===== config.mk =====
export PLATFORM = asap7
export DESIGN_NAME = cmdfifo_arbiter
export DESIGN_NICKNAME = d
export VERILOG_FILES = /design/src/rtl/cmdfifo_arbiter_pkg.sv /design/src/rtl/cmd_txn_tracker.sv /design/src/rtl/cmdfifo_arbiter.sv
export SDC_FILE = /design/constraint.sdc
export NUM_CORES = 1
export LEC_CHECK = 0
export ABC_AREA = 1
export BUFFER_PORTS_ARGS = -buffer_cell BUFx2_ASAP7_75t_R
export CORE_MARGIN = 1.5
export CORE_UTILIZATION = 60
export CORNER = TC
export DETAILED_ROUTE_END_ITERATION = 16
export PLACE_DENSITY = 0.83
export SLEW_MARGIN = 20
export SYNTH_ARGS = -nofsm -noshare
export SYNTH_HDL_FRONTEND = slang
export SYNTH_SLANG_ARGS = --single-unit

===== constraint.sdc =====
# times in ps, capacitances in fF
create_clock -name clk -period 590 [get_ports clk]
set_clock_uncertainty 15 [all_clocks]
set_input_delay 29.5 -clock clk [delete_from_list [all_inputs] [get_ports clk]]
set_output_delay 29.5 -clock clk [all_outputs]
set_load 2 [all_outputs]

===== src/rtl/cmdfifo_arbiter_pkg.sv =====
// cmdfifo_arbiter_pkg: shared header bits, state encodings, host ids and length helper
package cmdfifo_arbiter_pkg;
  localparam int HDR_VALID = 7;
  localparam int HDR_WRITE = 6;
  localparam int HOST_A = 0;
  localparam int HOST_B = 1;
  typedef enum logic [2:0] {IDLE, HDR, LENL, LENH, WDAT, RDAT, REL} state_t;
  typedef enum logic [1:0] {ARB_IDLE, ARB_BUSY, ARB_REL} arb_t;
  // Transfer length: zero length field falls back to the register default; zero overall means 65536
  function automatic logic [16:0] txn_len(input logic [15:0] len, input logic [15:0] hyp);
    logic [15:0] n;
    n = (len == 16'd0) ? hyp : len;
    return (n == 16'd0) ? 17'h10000 : {1'b0, n};
  endfunction
endpackage


===== src/rtl/cmd_txn_tracker.sv =====
// cmd_txn_tracker: parses header/length/data of one command and flags its completion
module cmd_txn_tracker
  import cmdfifo_arbiter_pkg::*;
(
  input  logic        clk,
  input  logic        reset_n,
  input  logic        start,
  input  logic        abort,
  input  logic        rd,
  input  logic        wr,
  input  logic [7:0]  din,
  input  logic [15:0] hyplen,
  input  logic        stream,
  output logic        done
);
  state_t state, state_n;
  logic wr_txn;
  logic [15:0] hyp, cnt, cnt_n;
  logic [7:0] len_lo;
  logic [16:0] n;
  // Next-state: header decides junk/read/write, data phase counts pops or write-backs
  always_comb begin
    state_n = state;
    cnt_n = cnt;
    done = 1'b0;
    case (state)
      IDLE: state_n = start ? HDR : IDLE;
      HDR: if (rd) begin
        done = !din[HDR_VALID];
        state_n = din[HDR_VALID] ? LENL : IDLE;
      end
      LENL: state_n = rd ? LENH : LENL;
      LENH: if (rd) begin
        state_n = wr_txn ? WDAT : RDAT;
        cnt_n = 16'd0;
      end
      WDAT: if (rd) begin
        cnt_n = cnt + 16'd1;
        done = ({1'b0, cnt} + 17'd1) == n;
        state_n = done ? IDLE : WDAT;
      end
      RDAT: begin
        cnt_n = (wr && cnt != 16'hFFFF) ? cnt + 16'd1 : cnt;
        done = ({1'b0, cnt_n} >= n) && !stream;
        state_n = done ? IDLE : RDAT;
      end
      default: state_n = IDLE;
    endcase
    if (abort) state_n = IDLE;
  end
  // State, counter and latched header/length fields
  always_ff @(posedge clk or negedge reset_n) begin
    if (!reset_n) begin
      state <= IDLE;
      cnt <= 16'd0;
      wr_txn <= 1'b0;
      hyp <= 16'd0;
      len_lo <= 8'd0;
      n <= 17'd0;
    end else begin
      state <= state_n;
      cnt <= cnt_n;
      if (state == HDR && rd) {wr_txn, hyp} <= {din[HDR_WRITE], hyplen};
      if (state == LENL && rd) len_lo <= din;
      if (state == LENH && rd) n <= txn_len({din, len_lo}, hyp);
    end
  end
endmodule


===== src/rtl/cmdfifo_arbiter.sv =====
// cmdfifo_arbiter: grants the reg_main command port to host A or B for one whole transaction
module cmdfifo_arbiter
  import cmdfifo_arbiter_pkg::*;
#(
  parameter int   TIMEOUT_W      = 16,
  parameter int   TIMEOUT_CYCLES = 65535,
  parameter logic FIRST_PRIO     = 1'b0
) (
  input  logic        clk,
  input  logic        reset_n,
  input  logic        a_rxf,
  input  logic        b_rxf,
  input  logic        a_txe,
  input  logic        b_txe,
  input  logic [7:0]  a_din,
  input  logic [7:0]  b_din,
  output logic        a_rd,
  output logic        b_rd,
  output logic        a_wr,
  output logic        b_wr,
  output logic [7:0]  a_dout,
  output logic [7:0]  b_dout,
  output logic        m_rxf,
  output logic        m_txe,
  output logic [7:0]  m_din,
  input  logic        m_rd,
  input  logic        m_wr,
  input  logic [7:0]  m_dout,
  input  logic [15:0] reg_hyplen,
  input  logic        reg_stream,
  output logic [1:0]  grant,
  output logic        timeout_err
);
  arb_t arb, arb_n;
  logic [1:0] grant_n;
  logic last, last_n, busy, start, pick_b, done, tmo;
  logic [TIMEOUT_W-1:0] tcnt;
  assign busy = arb == ARB_BUSY;
  assign start = arb == ARB_IDLE && (a_rxf || b_rxf);
  assign pick_b = b_rxf && (!a_rxf || last == 1'(HOST_A));
  assign tmo = busy && !m_rd && !m_wr && !done && tcnt == TIMEOUT_W'(TIMEOUT_CYCLES - 1);
  assign m_rxf = grant[0] ? a_rxf : grant[1] ? b_rxf : 1'b0;
  assign m_txe = grant[0] ? a_txe : grant[1] ? b_txe : 1'b0;
  assign m_din = grant[0] ? a_din : grant[1] ? b_din : 8'd0;
  assign a_rd = m_rd & grant[0];
  assign b_rd = m_rd & grant[1];
  assign a_wr = m_wr & grant[0];
  assign b_wr = m_wr & grant[1];
  assign a_dout = m_dout;
  assign b_dout = m_dout;
  cmd_txn_tracker u_trk (
    .clk    (clk),
    .reset_n(reset_n),
    .start  (start),
    .abort  (tmo),
    .rd     (m_rd & busy),
    .wr     (m_wr & busy),
    .din    (m_din),
    .hyplen (reg_hyplen),
    .stream (reg_stream),
    .done   (done)
  );
  // Arbitration: round-robin pick in idle, hold until completion or timeout, one release cycle
  always_comb begin
    arb_n = arb;
    grant_n = grant;
    last_n = last;
    case (arb)
      ARB_IDLE: if (start) begin
        arb_n = ARB_BUSY;
        grant_n = pick_b ? 2'b10 : 2'b01;
      end
      ARB_BUSY: if (done || tmo) begin
        arb_n = ARB_REL;
        grant_n = 2'b00;
        last_n = grant[1];
      end
      default: begin
        arb_n = ARB_IDLE;
        grant_n = 2'b00;
      end
    endcase
  end
  // Grant register, round-robin memory, inactivity counter and timeout pulse
  always_ff @(posedge clk or negedge reset_n) begin
    if (!reset_n) begin
      arb <= ARB_IDLE;
      grant <= 2'b00;
      last <= ~FIRST_PRIO;
      tcnt <= '0;
      timeout_err <= 1'b0;
    end else begin
      arb <= arb_n;
      grant <= grant_n;
      last <= last_n;
      tcnt <= (!busy || m_rd || m_wr) ? '0 : tcnt + 1'b1;
      timeout_err <= tmo;
    end
  end
endmodule


# ---- Word-level counts from Yosys, hierarchy flattened
# Cells that the tools add are included.
dict set report totals {
  reg_bits 83
  word_cells 104
}
dict set report classes {
  n_addsub 3
  order_cmp 1
  n_eq_ne 16
  n_mux 34
  n_bitwise 7
  n_reduce_logical 32
}
# operator count
set op_table {}
lappend op_table {{16-bit two-way mux} 5}
lappend op_table {{16-bit one-hot mux with 3 select lines} 1}
lappend op_table {{16-bit by 1-bit adder with 16-bit output, second input constant} 2}
lappend op_table {{16-bit zero test} 2}
lappend op_table {{3-bit two-way mux} 6}
lappend op_table {{3-bit one-hot mux with 6 select lines} 1}
lappend op_table {{16-bit by 1-bit adder with 17-bit output, second input constant} 1}
lappend op_table {{17-bit == test} 1}
lappend op_table {{16-bit by 17-bit greater-or-equal comparator with 1-bit output} 1}
lappend op_table {{17-bit two-way mux} 1}
lappend op_table {{16-bit == test, second input constant} 1}
lappend op_table {{8-bit two-way mux} 2}
lappend op_table {{16-bit inequality test, second input constant} 1}
lappend op_table {{2-bit two-way mux} 6}
lappend op_table {{1-bit logical AND} 11}
lappend op_table {{1-bit two-way mux} 9}
lappend op_table {{3-bit by 2-bit inequality test with 1-bit output, second input constant} 3}
lappend op_table {{2-bit by 1-bit inequality test with 1-bit output, second input constant} 4}
lappend op_table {{2-bit one-hot mux with 2 select lines} 2}
lappend op_table {{1-bit zero test} 7}
lappend op_table {{1-bit bitwise AND} 6}
lappend op_table {{3-bit by 2-bit == test with 1-bit output, second input constant} 2}
lappend op_table {{3-bit == test, second input constant} 2}
lappend op_table {{3-bit AND reduction} 2}
lappend op_table {{9 further kinds} 14}

# ---- Depth between registers and ports, before layout
# Gate-level depths: netlist of the first run.
dict set report logic_depth {
  ltp_word 13
  mapped_depth 21
  ltp_nobuf 20
}

# ---- Modules after synthesis
# Synthesis of the first run repeated with hierarchy kept, for this count alone.
dict set report hier_totals {
  cells_unflattened 719
  hier_area_um2 91.956
}
# module instances cells_per_inst area_per_inst_um2 seq_area_each_um2
set modules_own_cells {}
lappend modules_own_cells {cmd_txn_tracker 1 533 69.342 23.124}
lappend modules_own_cells {cmdfifo_arbiter 1 186 22.614 8.340}

# ---- Least setup slack after synthesis of the first run
# Ideal clock, no wire load.
dict set report synth_timing {
  path_type {register to register}
  startpoint {register u_trk.cnt[11]}
  endpoint {register u_trk.state[1]}
  t_arrival_ps 465.4
  required_ps 552.9
  slack_ps 87.6
  stages_incl_launch_ff 20
  period_less_slack_ps 502.4
  path_cell_list {DFFASRHQNx1 NOR2x1 NAND2x1 INVx1 NAND2x1 OAI21x1 BUFx4f NAND2x1 NAND2x1 XOR2x2 OAI21x1 OAI21x1 AOI21x1 NAND2x1 OAI21x1 OAI21x1 INVx1 AOI21x1 NAND2x1 NAND2x1}
}
dict set report synth_via {
  elab_chain_cells 11
  word_cells_on_any_way 18
  cone_classes {2 x add/sub; 1 x order compare; 5 x eq/ne; 4 x mux; 6 x reduce/logical}
}
# item line_no
set synth_rtl {}
lappend synth_rtl {{start: declaration} cmd_txn_tracker.sv:18} ;# logic [15:0] hyp, cnt, cnt_n;
lappend synth_rtl {{start signal: assignment} cmd_txn_tracker.sv:62} ;# cnt <= cnt_n;
lappend synth_rtl {{branches (longest 5 deep; another with 16-bit by 17-bit greater-or-equal comparator with 1-bit output)} --}
lappend synth_rtl {{1-bit one-hot mux with 3 select lines (*)} cmd_txn_tracker.sv:26} ;# case (state)
lappend synth_rtl {{1-bit zero test (*)} cmdfifo_arbiter.sv:41} ;# assign tmo = busy && !m_rd && !m_wr && !done && tcnt == TIMEOUT_W'(TIMEOUT_CYCLES - 1);
lappend synth_rtl {{1-bit logical AND (*) (2 in a row)} cmdfifo_arbiter.sv:41}
lappend synth_rtl {{3-bit by 2-bit inequality test with 1-bit output (no source line)} --}
lappend synth_rtl {{3-bit AND reduction (no source line)} --}
lappend synth_rtl {{end signal: assignment} cmd_txn_tracker.sv:61} ;# state <= state_n;
lappend synth_rtl {{end: declaration} cmd_txn_tracker.sv:16} ;# state_t state, state_n;
# Mark *: on every way between the ends.
# A chain may end at the register's enable or synchronous reset.

# ---- Worst setup path after layout of the first run
dict set report layout_timing {
  startpoint {register u_trk.cnt[0]}
  endpoint {register grant[1]}
}
dict set report layout_via {
  elab_chain_cells 12
  word_cells_on_any_way 16
  cone_classes {2 x add/sub; 1 x order compare; 3 x eq/ne; 3 x mux; 7 x reduce/logical}
}
# item line_no
set layout_rtl {}
lappend layout_rtl {{branches (longest 5 deep; another with 16-bit by 17-bit greater-or-equal comparator with 1-bit output)} --}
lappend layout_rtl {{1-bit one-hot mux with 3 select lines (*)} cmd_txn_tracker.sv:26}
lappend layout_rtl {{1-bit zero test} cmdfifo_arbiter.sv:41}
lappend layout_rtl {{1-bit logical AND (2 in a row)} cmdfifo_arbiter.sv:41}
lappend layout_rtl {{1-bit logical OR (*)} cmdfifo_arbiter.sv:73} ;# ARB_BUSY: if (done || tmo) begin
lappend layout_rtl {{2-bit by 1-bit inequality test with 1-bit output (no source line) (*)} --}
lappend layout_rtl {{2-bit AND reduction (no source line) (*)} --}
lappend layout_rtl {{end signal: assignment} cmdfifo_arbiter.sv:94} ;# grant <= grant_n;
lappend layout_rtl {{end: declaration} cmdfifo_arbiter.sv:31} ;# output logic [1:0] grant,
# Marked as above.

==> results.py, run 1 <==
metrics = {
    "outcome": {
        "status": "finished, final reports clean",
    },
    "sta": {
        "relSlewSlack_pct": 47.0,
        "worstMarginPinSlew_ps": 169,
        "min_period_ps": 557,
        "setup_viol": 0,
        "final-hold-violation-count": 0,
        "timing.final.crit_share_pct": 94.4,
        "finalMaxSlewViolations": 0,
        "fin_ws_ps": 33.1,
        "rsz0062_at_grt": "no",
        "tns_ps": 0,
        "fmax_mhz": 1800,
    },
    "placed_design": {
        "post-dp-hpwl_um": 1370,
        "place_ws_ps": 46.8,
        "place_congestion": 0.563,
        "portBuffers": 57,
    },
    "grt": {
        "grt_pass1_wl_um": 2950,
        "grt_max_degree": 44,
        "grt.total_usage_pct": 9.74,
        "grt-ovfl-total": 0,
        "grt_pass1_vias": 6200,
    },
    "clock_network": {
        "cts_sinks": 83,
        "htree_levels": 3,
        "cts_root_buffer": "BUFx4",
        "cts_tree": "built",
        "insertion_delay_ps": 66,
        "clk_pin_slew_ps": 27,
        "cts_inserted_buffers": 9,
        "cts_hold_buf": 63,
        "cts_buffer_depth": 2,
        "cts_resized": 0,
        "post-cts-setup-buffer-count": 0,
    },
    "worst_setup_path": {
        "rr_worst_depth": 19,
        "arrival_ps": 591,
        "crit_fanout": 22,
        "worst_ep_required_time_ps": 624,
        "crit_type": "flop to flop",
        "crit_path_end_kind": "flop",
        "startpoint_type": "flop",
    },
    "run": {
        "cap_violations": 0,
    },
    "drt": {
        "drtIter0Drc": 155,
        "post_drt_via_cell_ratio": 6.71,
        "drt-wirelength-per-cell_um": 1.84,
        "vias": 6700,
        "dr.pass1.iters": 4,
        "routed_wl_um": 1840,
        "drc": 0,
        "m4_length_um": 209,
        "route.layer.m2.wl_um": 665,
        "wl_m3_um": 925,
        "ant_nets": 0,
    },
    "final_layout": {
        "antenna-diode-count": 0,
        "nFillCells": 691,
        "area_growth_pct": 15.5,
        "drive_gt1_share_pct": 26.2,
        "nets": 956,
    },
    "synthesis": {
        "async_flop_share_pct": 100,
        "yosysTopAreaCell": "DFFASRHQNx1",
        "yosys-top-cells-area": "DFFASRHQNx1 (35%), NAND2x1 (9.2%), NOR2x1 (8.7%)",
        "yosys_warnings": 1,
        "ys_ff_latch": 83,
        "ys_types": 35,
        "synthTopCellsByCount": "INVx1 (114), NAND2x1 (95), NOR2x1 (90), DFFASRHQNx1 (83), AO21x1 (59)",
        "syn_area_per_cell_um2": 0.124,
        "yosysTopAreaCellShare_pct": 34.9,
        "ys.flop_type": "DFFASRHQNx1",
        "synthCells": 727,
        "ys_seq_area_share_pct": 34.9,
        "syn_area_um2": 90.0,
        "yosysMostFrequentCell": "INVx1",
    },
    "die": {
        "die_area_um2": 233,
        "design.core.area_um2": 145,
        "boundaryPins": 82,
        "core.rowCount": 44,
        "initial_core_util_pct": 62.1,
        "die_w_um": 15.2,
        "die_y_um": 15.2,
    },
    "power": {
        "power.leakage_nw": 81.0,
        "power.density_nw_per_um2": 2480,
        "p_total_mw": 0.258,
        "peakVddDrop_mv": 1.13,
    },
    "min_path": {
        "worstHoldPathCells": 3,
        "hold_class": "primary input to flop",
    },
}
==> report_power, final <==
part / internal (mW) / switching, mW / total, mW / leakage (nW)
combinational: 0.0198 / 0.0283 / 0.0481 / 65.8
clock: 0.0392 / 0.0615 / 0.101 / 1.92
sequential: 0.107 / 0.00160 / 0.109 / 13.3
total: 0.166 / 0.0914 / 0.258 / 81.0
==> stage by stage <==
stage | instances | utilization, % | area (µm²) | hold slack, ps
after floorplan | 809 | - | 93.6 | -12.2
after global placement | 919 | 67.4 | 97.7 | 39.2
after global routing | 999 | 71.7 | 104 | 0.870
after detailed placement | 919 | 67.4 | 97.7 | 39.4
after CTS | 997 | 71.6 | 104 | 0.0336
final | 999 | 71.7 | 104 | 4.18
==> cell families (layout without fill, tap and decap cells) <==
logic type,count (synthesis),after routing,synth area share (%)
XOR/XNOR,35,35,6.30
flip-flops,83,83,34.9
AO/OA/AOI/OAI,179,179,21.5
other,1,83,0.0486
adder cells (fa/ha/maj),2,2,0.291
AND/OR/NAND/NOR,271,271,27.7
buffers and inverters,156,258,9.21
==> metal layers <==
metal	vias to the layer above	global-route usage [%]	share of wire, %
M1	2592	-	-
M2	3658	22.3	36
M3	400	19.9	50
M4	44	2.67	11
M5	6	2.53	2.1
M6	0	0.0551	0
M7	-	0	0
==> final timing paths <==
kind                       slack, ps          from         endpoint
max                               33  u_trk.cnt[0]         grant[1]
min                                4      a_din[4]  u_trk.len_lo[4]
max reg2reg                       33  u_trk.cnt[0]         grant[1]
min reg2reg                       45       tcnt[3]          tcnt[3]
max in group asynchronous        461       reset_n     u_trk.cnt[7]
min in group asynchronous         15       reset_n             last
==> final cells by class <==
type	instances	area, µm²	area share (%)
well taps	88	2.57	2.47
multi-input cells	487	50.2	48.3
flip-flops and latches	83	31.5	30.3
inverters	116	5.12	4.92
repair buffers	127	9.39	9.03
tie cells	83	3.63	3.49
clock inverters	5	0.452	0.435
clock buffers	10	1.12	1.08
==> cell usage in the layout, fill, tap and decap left out, drive strengths merged, types with 3 or more instances in the layout <==
| cell type | n |
|---|---|
| AO21 | 59 |
| NAND3 | 7 |
| AO22 | 9 |
| TIEHI | 83 |
| BUF | 137 |
| INV | 121 |
| XOR2 | 34 |
| AO32 | 3 |
| DFFASRHQN | 83 |
| AND4 | 8 |
| NOR2 | 93 |
| AND3 | 28 |
| OR3 | 7 |
| AOI21 | 28 |
| AOI22 | 7 |
| OAI22 | 8 |
| OAI21 | 30 |
| AND5 | 7 |
| AND2 | 20 |
| OA21 | 32 |
| NAND2 | 98 |
==> flip-flops by register name, summed over array words and instances, names as in the netlist <==
name / cells
u_trk.state: 3
u_trk.hyp: 16
u_trk.len_lo: 8
grant: 2
arb: 2
timeout_err: 1
u_trk.wr_txn: 1
last: 1
tcnt: 16
u_trk.cnt: 16
u_trk.n: 17
==> critical path, cell delays in order, from the launching register on <==
cell         delay, ps
DFFASRHQNx1         92
NOR2x2              34
NAND2x2             35
NOR2x2              25
AOI21x1             18
BUFx6f              35
OAI21x1             19
NAND2x1             28
XOR2x1              29
NOR2x1              16
NAND2x1             17
NOR2x1              13
NAND2x1             15
NAND2x1             12
OAI21x1             22
OAI21x1             27
NOR2x1              24
AOI21x1             18
OAI21x1             16
BUFx2               22
Note: power is estimated with default switching activity, not from simulation.
==> run 2: changes to the inputs <==
ABC_AREA = unset   (was 1)
CORE_UTILIZATION = 59   (was 60)
PLACE_DENSITY = 0.82   (was 0.83)
SYNTH_HIERARCHICAL = 1   (was unset)
SYNTH_MINIMUM_KEEP_SIZE = 0   (was unset)
==> results.py, run 2 <==
metrics = {
    "final_layout": {
        "drive_gt1_share_pct": 35.2,
        "antenna-diode-count": 0,
        "register_area_um2": 31.5,
        "regMostFlops": "u_trk/n",
        "final_cells": 887,
        "largest_reg_flops": 17,
        "nets": 845,
        "mostFrequentLayoutCells": "BUFx2 (116), DFFASRHQNx1 (83), TIEHIx1 (83)",
        "nFillCells": 616,
        "final_common_cell": "BUFx2",
        "multi_input_area_um2": 46.3,
        "area_growth_pct": 18.5,
    },
    "sta": {
        "worstMarginPinSlew_ps": 225,
        "timing.final.crit_share_pct": 99.5,
        "fmax_mhz": 1700,
        "rsz0062_at_grt": "yes",
        "min_period_ps": 587,
        "finalMaxSlewViolations": 0,
        "final-hold-violation-count": 0,
        "relSlewSlack_pct": 29.5,
        "tns_ps": 0,
        "setup_viol": 0,
    },
    "synthesis": {
        "synth_comb_area_leader": "compound AO/OA/AOI/OAI gates",
        "synthCells": 610,
        "synth-xor-area-share_pct": 6.89,
        "ys.flop_type": "DFFASRHQNx1",
        "yosys_warnings": 33,
        "yosysMostFrequentCell": "DFFASRHQNx1",
        "yosysTopAreaCell": "DFFASRHQNx1",
        "yosysTopAreaCellShare_pct": 37.5,
        "yosys-top-cells-area": "DFFASRHQNx1 (38%), AO21x1 (6.8%), XNOR2x2 (4.6%)",
        "synthTopCellsByCount": "DFFASRHQNx1 (83), AO21x1 (65), BUFx2 (50), INVx1 (46), AND3x1 (38)",
        "synth_compound_area_share_pct": 25.9,
        "ys_types": 42,
        "async_flop_share_pct": 100,
        "synth-simple-area-share_pct": 22.0,
        "ys_ff_latch": 83,
        "synth_adder_area_share_pct": 0.157,
        "syn_area_um2": 83.8,
        "ys_seq_area_share_pct": 37.5,
        "syn_area_per_cell_um2": 0.137,
    },
    "die": {
        "core.rowCount": 43,
        "initial_core_util_pct": 60.8,
        "die_y_um": 14.9,
        "design.core.area_um2": 138,
        "boundaryPins": 82,
        "die_w_um": 14.9,
        "die_area_um2": 223,
    },
    "worst_setup_path": {
        "crit_type": "flop to flop",
        "startpoint_type": "flop",
        "arrival_ps": 619,
        "crit_path_end_kind": "flop",
        "worst_ep_required_time_ps": 622,
        "r2r-start": "u_trk/cnt[0]",
        "worstSetupStartpoint": "u_trk/cnt[0]",
        "rr_worst_depth": 14,
        "crit_fanout": 8,
        "crit_end": "u_trk/state[2]",
        "ff2ff_setup_slack_ps": 3,
        "reg2reg_to": "u_trk/state[2]",
    },
    "power": {
        "clockPowerShare_pct": 15.3,
        "peakVddDrop_mv": 2.92,
        "power.share.sequential_pct": 35.2,
        "p_sw_share_pct": 41.6,
        "p_switching_mw": 0.303,
        "p_int_mw": 0.426,
        "power.leakage_nw": 77.7,
        "comb_power_share_pct": 49.4,
        "power.density_nw_per_um2": 7330,
    },
    "drt": {
        "dr.pass1.iters": 4,
        "ant_nets": 0,
        "drt-wirelength-per-cell_um": 2.12,
        "routed_wl_um": 1880,
        "drtIter0Drc": 260,
        "drc": 0,
        "post_drt_via_cell_ratio": 7.69,
        "vias": 6820,
    },
    "clock_network": {
        "cts_inserted_buffers": 9,
        "cts_tree": "built",
        "clk_pin_slew_ps": 28,
        "cts_buffer_depth": 2,
        "cts_sinks": 83,
        "insertion_delay_ps": 66,
        "cts_root_buffer": "BUFx4",
        "htree_levels": 3,
    },
    "run": {
        "cap_violations": 0,
    },
    "grt": {
        "grt_max_degree": 51,
        "grtUsagem4_pct": 2.81,
        "grt_pass1_wl_um": 2980,
        "use_m3_pct": 21.1,
        "busiest_layer": "M2",
        "m2_usage_pct": 22.2,
        "grt-ovfl-total": 0,
        "grt_pass1_vias": 6066,
        "grt.total_usage_pct": 9.90,
    },
    "placed_design": {
        "place_congestion": 0.591,
        "post-dp-hpwl_um": 1320,
        "portBuffers": 57,
        "placed_cells": 805,
    },
    "min_path": {
        "hold_class": "primary input to flop",
        "worstHoldPathCells": 4,
    },
    "outcome": {
        "status": "finished, final reports clean",
    },
}
-- run 2: cell count changes after synthesis, moves of 13 or more --
cell | before | now
BUFx2 | 36 | 50
INVx1 | 114 | 46
NAND2x1 | 95 | 23
NOR2x1 | 90 | 37
OA211x2 | 1 | 30
OA21x2 | 32 | 7
OR3x1 | 7 | 32
OR4x1 | 1 | 14
XNOR2x2 | 1 | 24
XOR2x2 | 30 | 12
-- run 2: worst max-delay path: stages (launching register included) --
cell         delay, ps
DFFASRHQNx1         65
OR5x2               78
OR4x2               64
OR3x1               37
OR3x1               34
AO33x2              45
OR3x1               31
AO211x2             23
OA21x2              27
OAI21x1             18
OR3x1               27
NOR3x1              25
NOR2x1              18
AND3x1              30
AO221x1             27
-- run 2: cell families after synthesis --
logic type               after synthesis
AO/OA/AOI/OAI                        189
XOR/XNOR                              36
adder cells (fa/ha/maj)                1
buffers and inverters                101
flip-flops                            83
other                                  2
AND/OR/NAND/NOR                      198
-- run 2: repair_timing --
action	4_1_cts	5_1_grt
gates resized for setup	1	4
endpoints found under the hold margin	73	3
gates cloned	0	0
endpoints found under the setup margin	1	2
setup buffers	0	7
hold buffers	56	3
pin swaps	0	14
-- run 2: worst min-delay path by stage --
| stage | from | slack [ps] | to |
|---|---|---|---|
| 6_report | reg_hyplen[13] | 3 | u_trk/hyp[13] |
| 5_1_grt | reg_hyplen[13] | 0.9 | u_trk/hyp[13] |
| 4_1_cts | reg_hyplen[15] | 0.02 | u_trk/hyp[15] |
| 3_5_place_dp | reg_hyplen[9] | 39 | u_trk/hyp[9] |
| 3_3_place_gp | reg_hyplen[3] | 39 | u_trk/hyp[3] |
| 2_1_floorplan | reset_n | -12 | last |
-- run 2: power by group through the flow --
stage / logic, mW / clock network [mW] / registers (mW)
global placement: 0.325 / 0 / 0.258
detailed placement: 0.330 / 0 / 0.260
floorplan: 0.295 / 0 / 0.241
finish: 0.360 / 0.112 / 0.257
CTS: 0.353 / 0.112 / 0.255
global route: 0.373 / 0.117 / 0.260
-- run 2: area by class of cell --
class | instances | share of cell area, %
Sequential cell | 83 | 31.7
Multi-Input combinational cell | 424 | 46.6
Clock buffer | 11 | 1.34
Inverter | 46 | 2.04
Timing Repair Buffer | 149 | 11.5
Tie cell | 83 | 3.65
Clock inverter | 5 | 0.719
Tap cell | 86 | 2.52
-- run 2: per-stage QoR --
step                hold slack [ps]  instance area [µm²]  util, %  total power [mW]  setup slack (ps)
floorplan                     -12.2                 87.4        -             0.536              8.69
global placement               39.0                 92.1     66.8             0.583              11.4
detailed placement             39.3                 92.1     66.8             0.590             -1.94
CTS                          0.0188                 98.3     71.2             0.720              1.60
global route                  0.871                 99.4     72.1             0.750             -8.13
finish                         3.43                 99.4     72.1             0.729              2.90
-- run 2: metal layers --
layer  vias to the layer above  wire length (µm)
M1                        2453                 -
M2                        3674               633
M3                         632               965
M4                          55               250
M5                           6                32
M6                           0                 0
M7                           -                 0
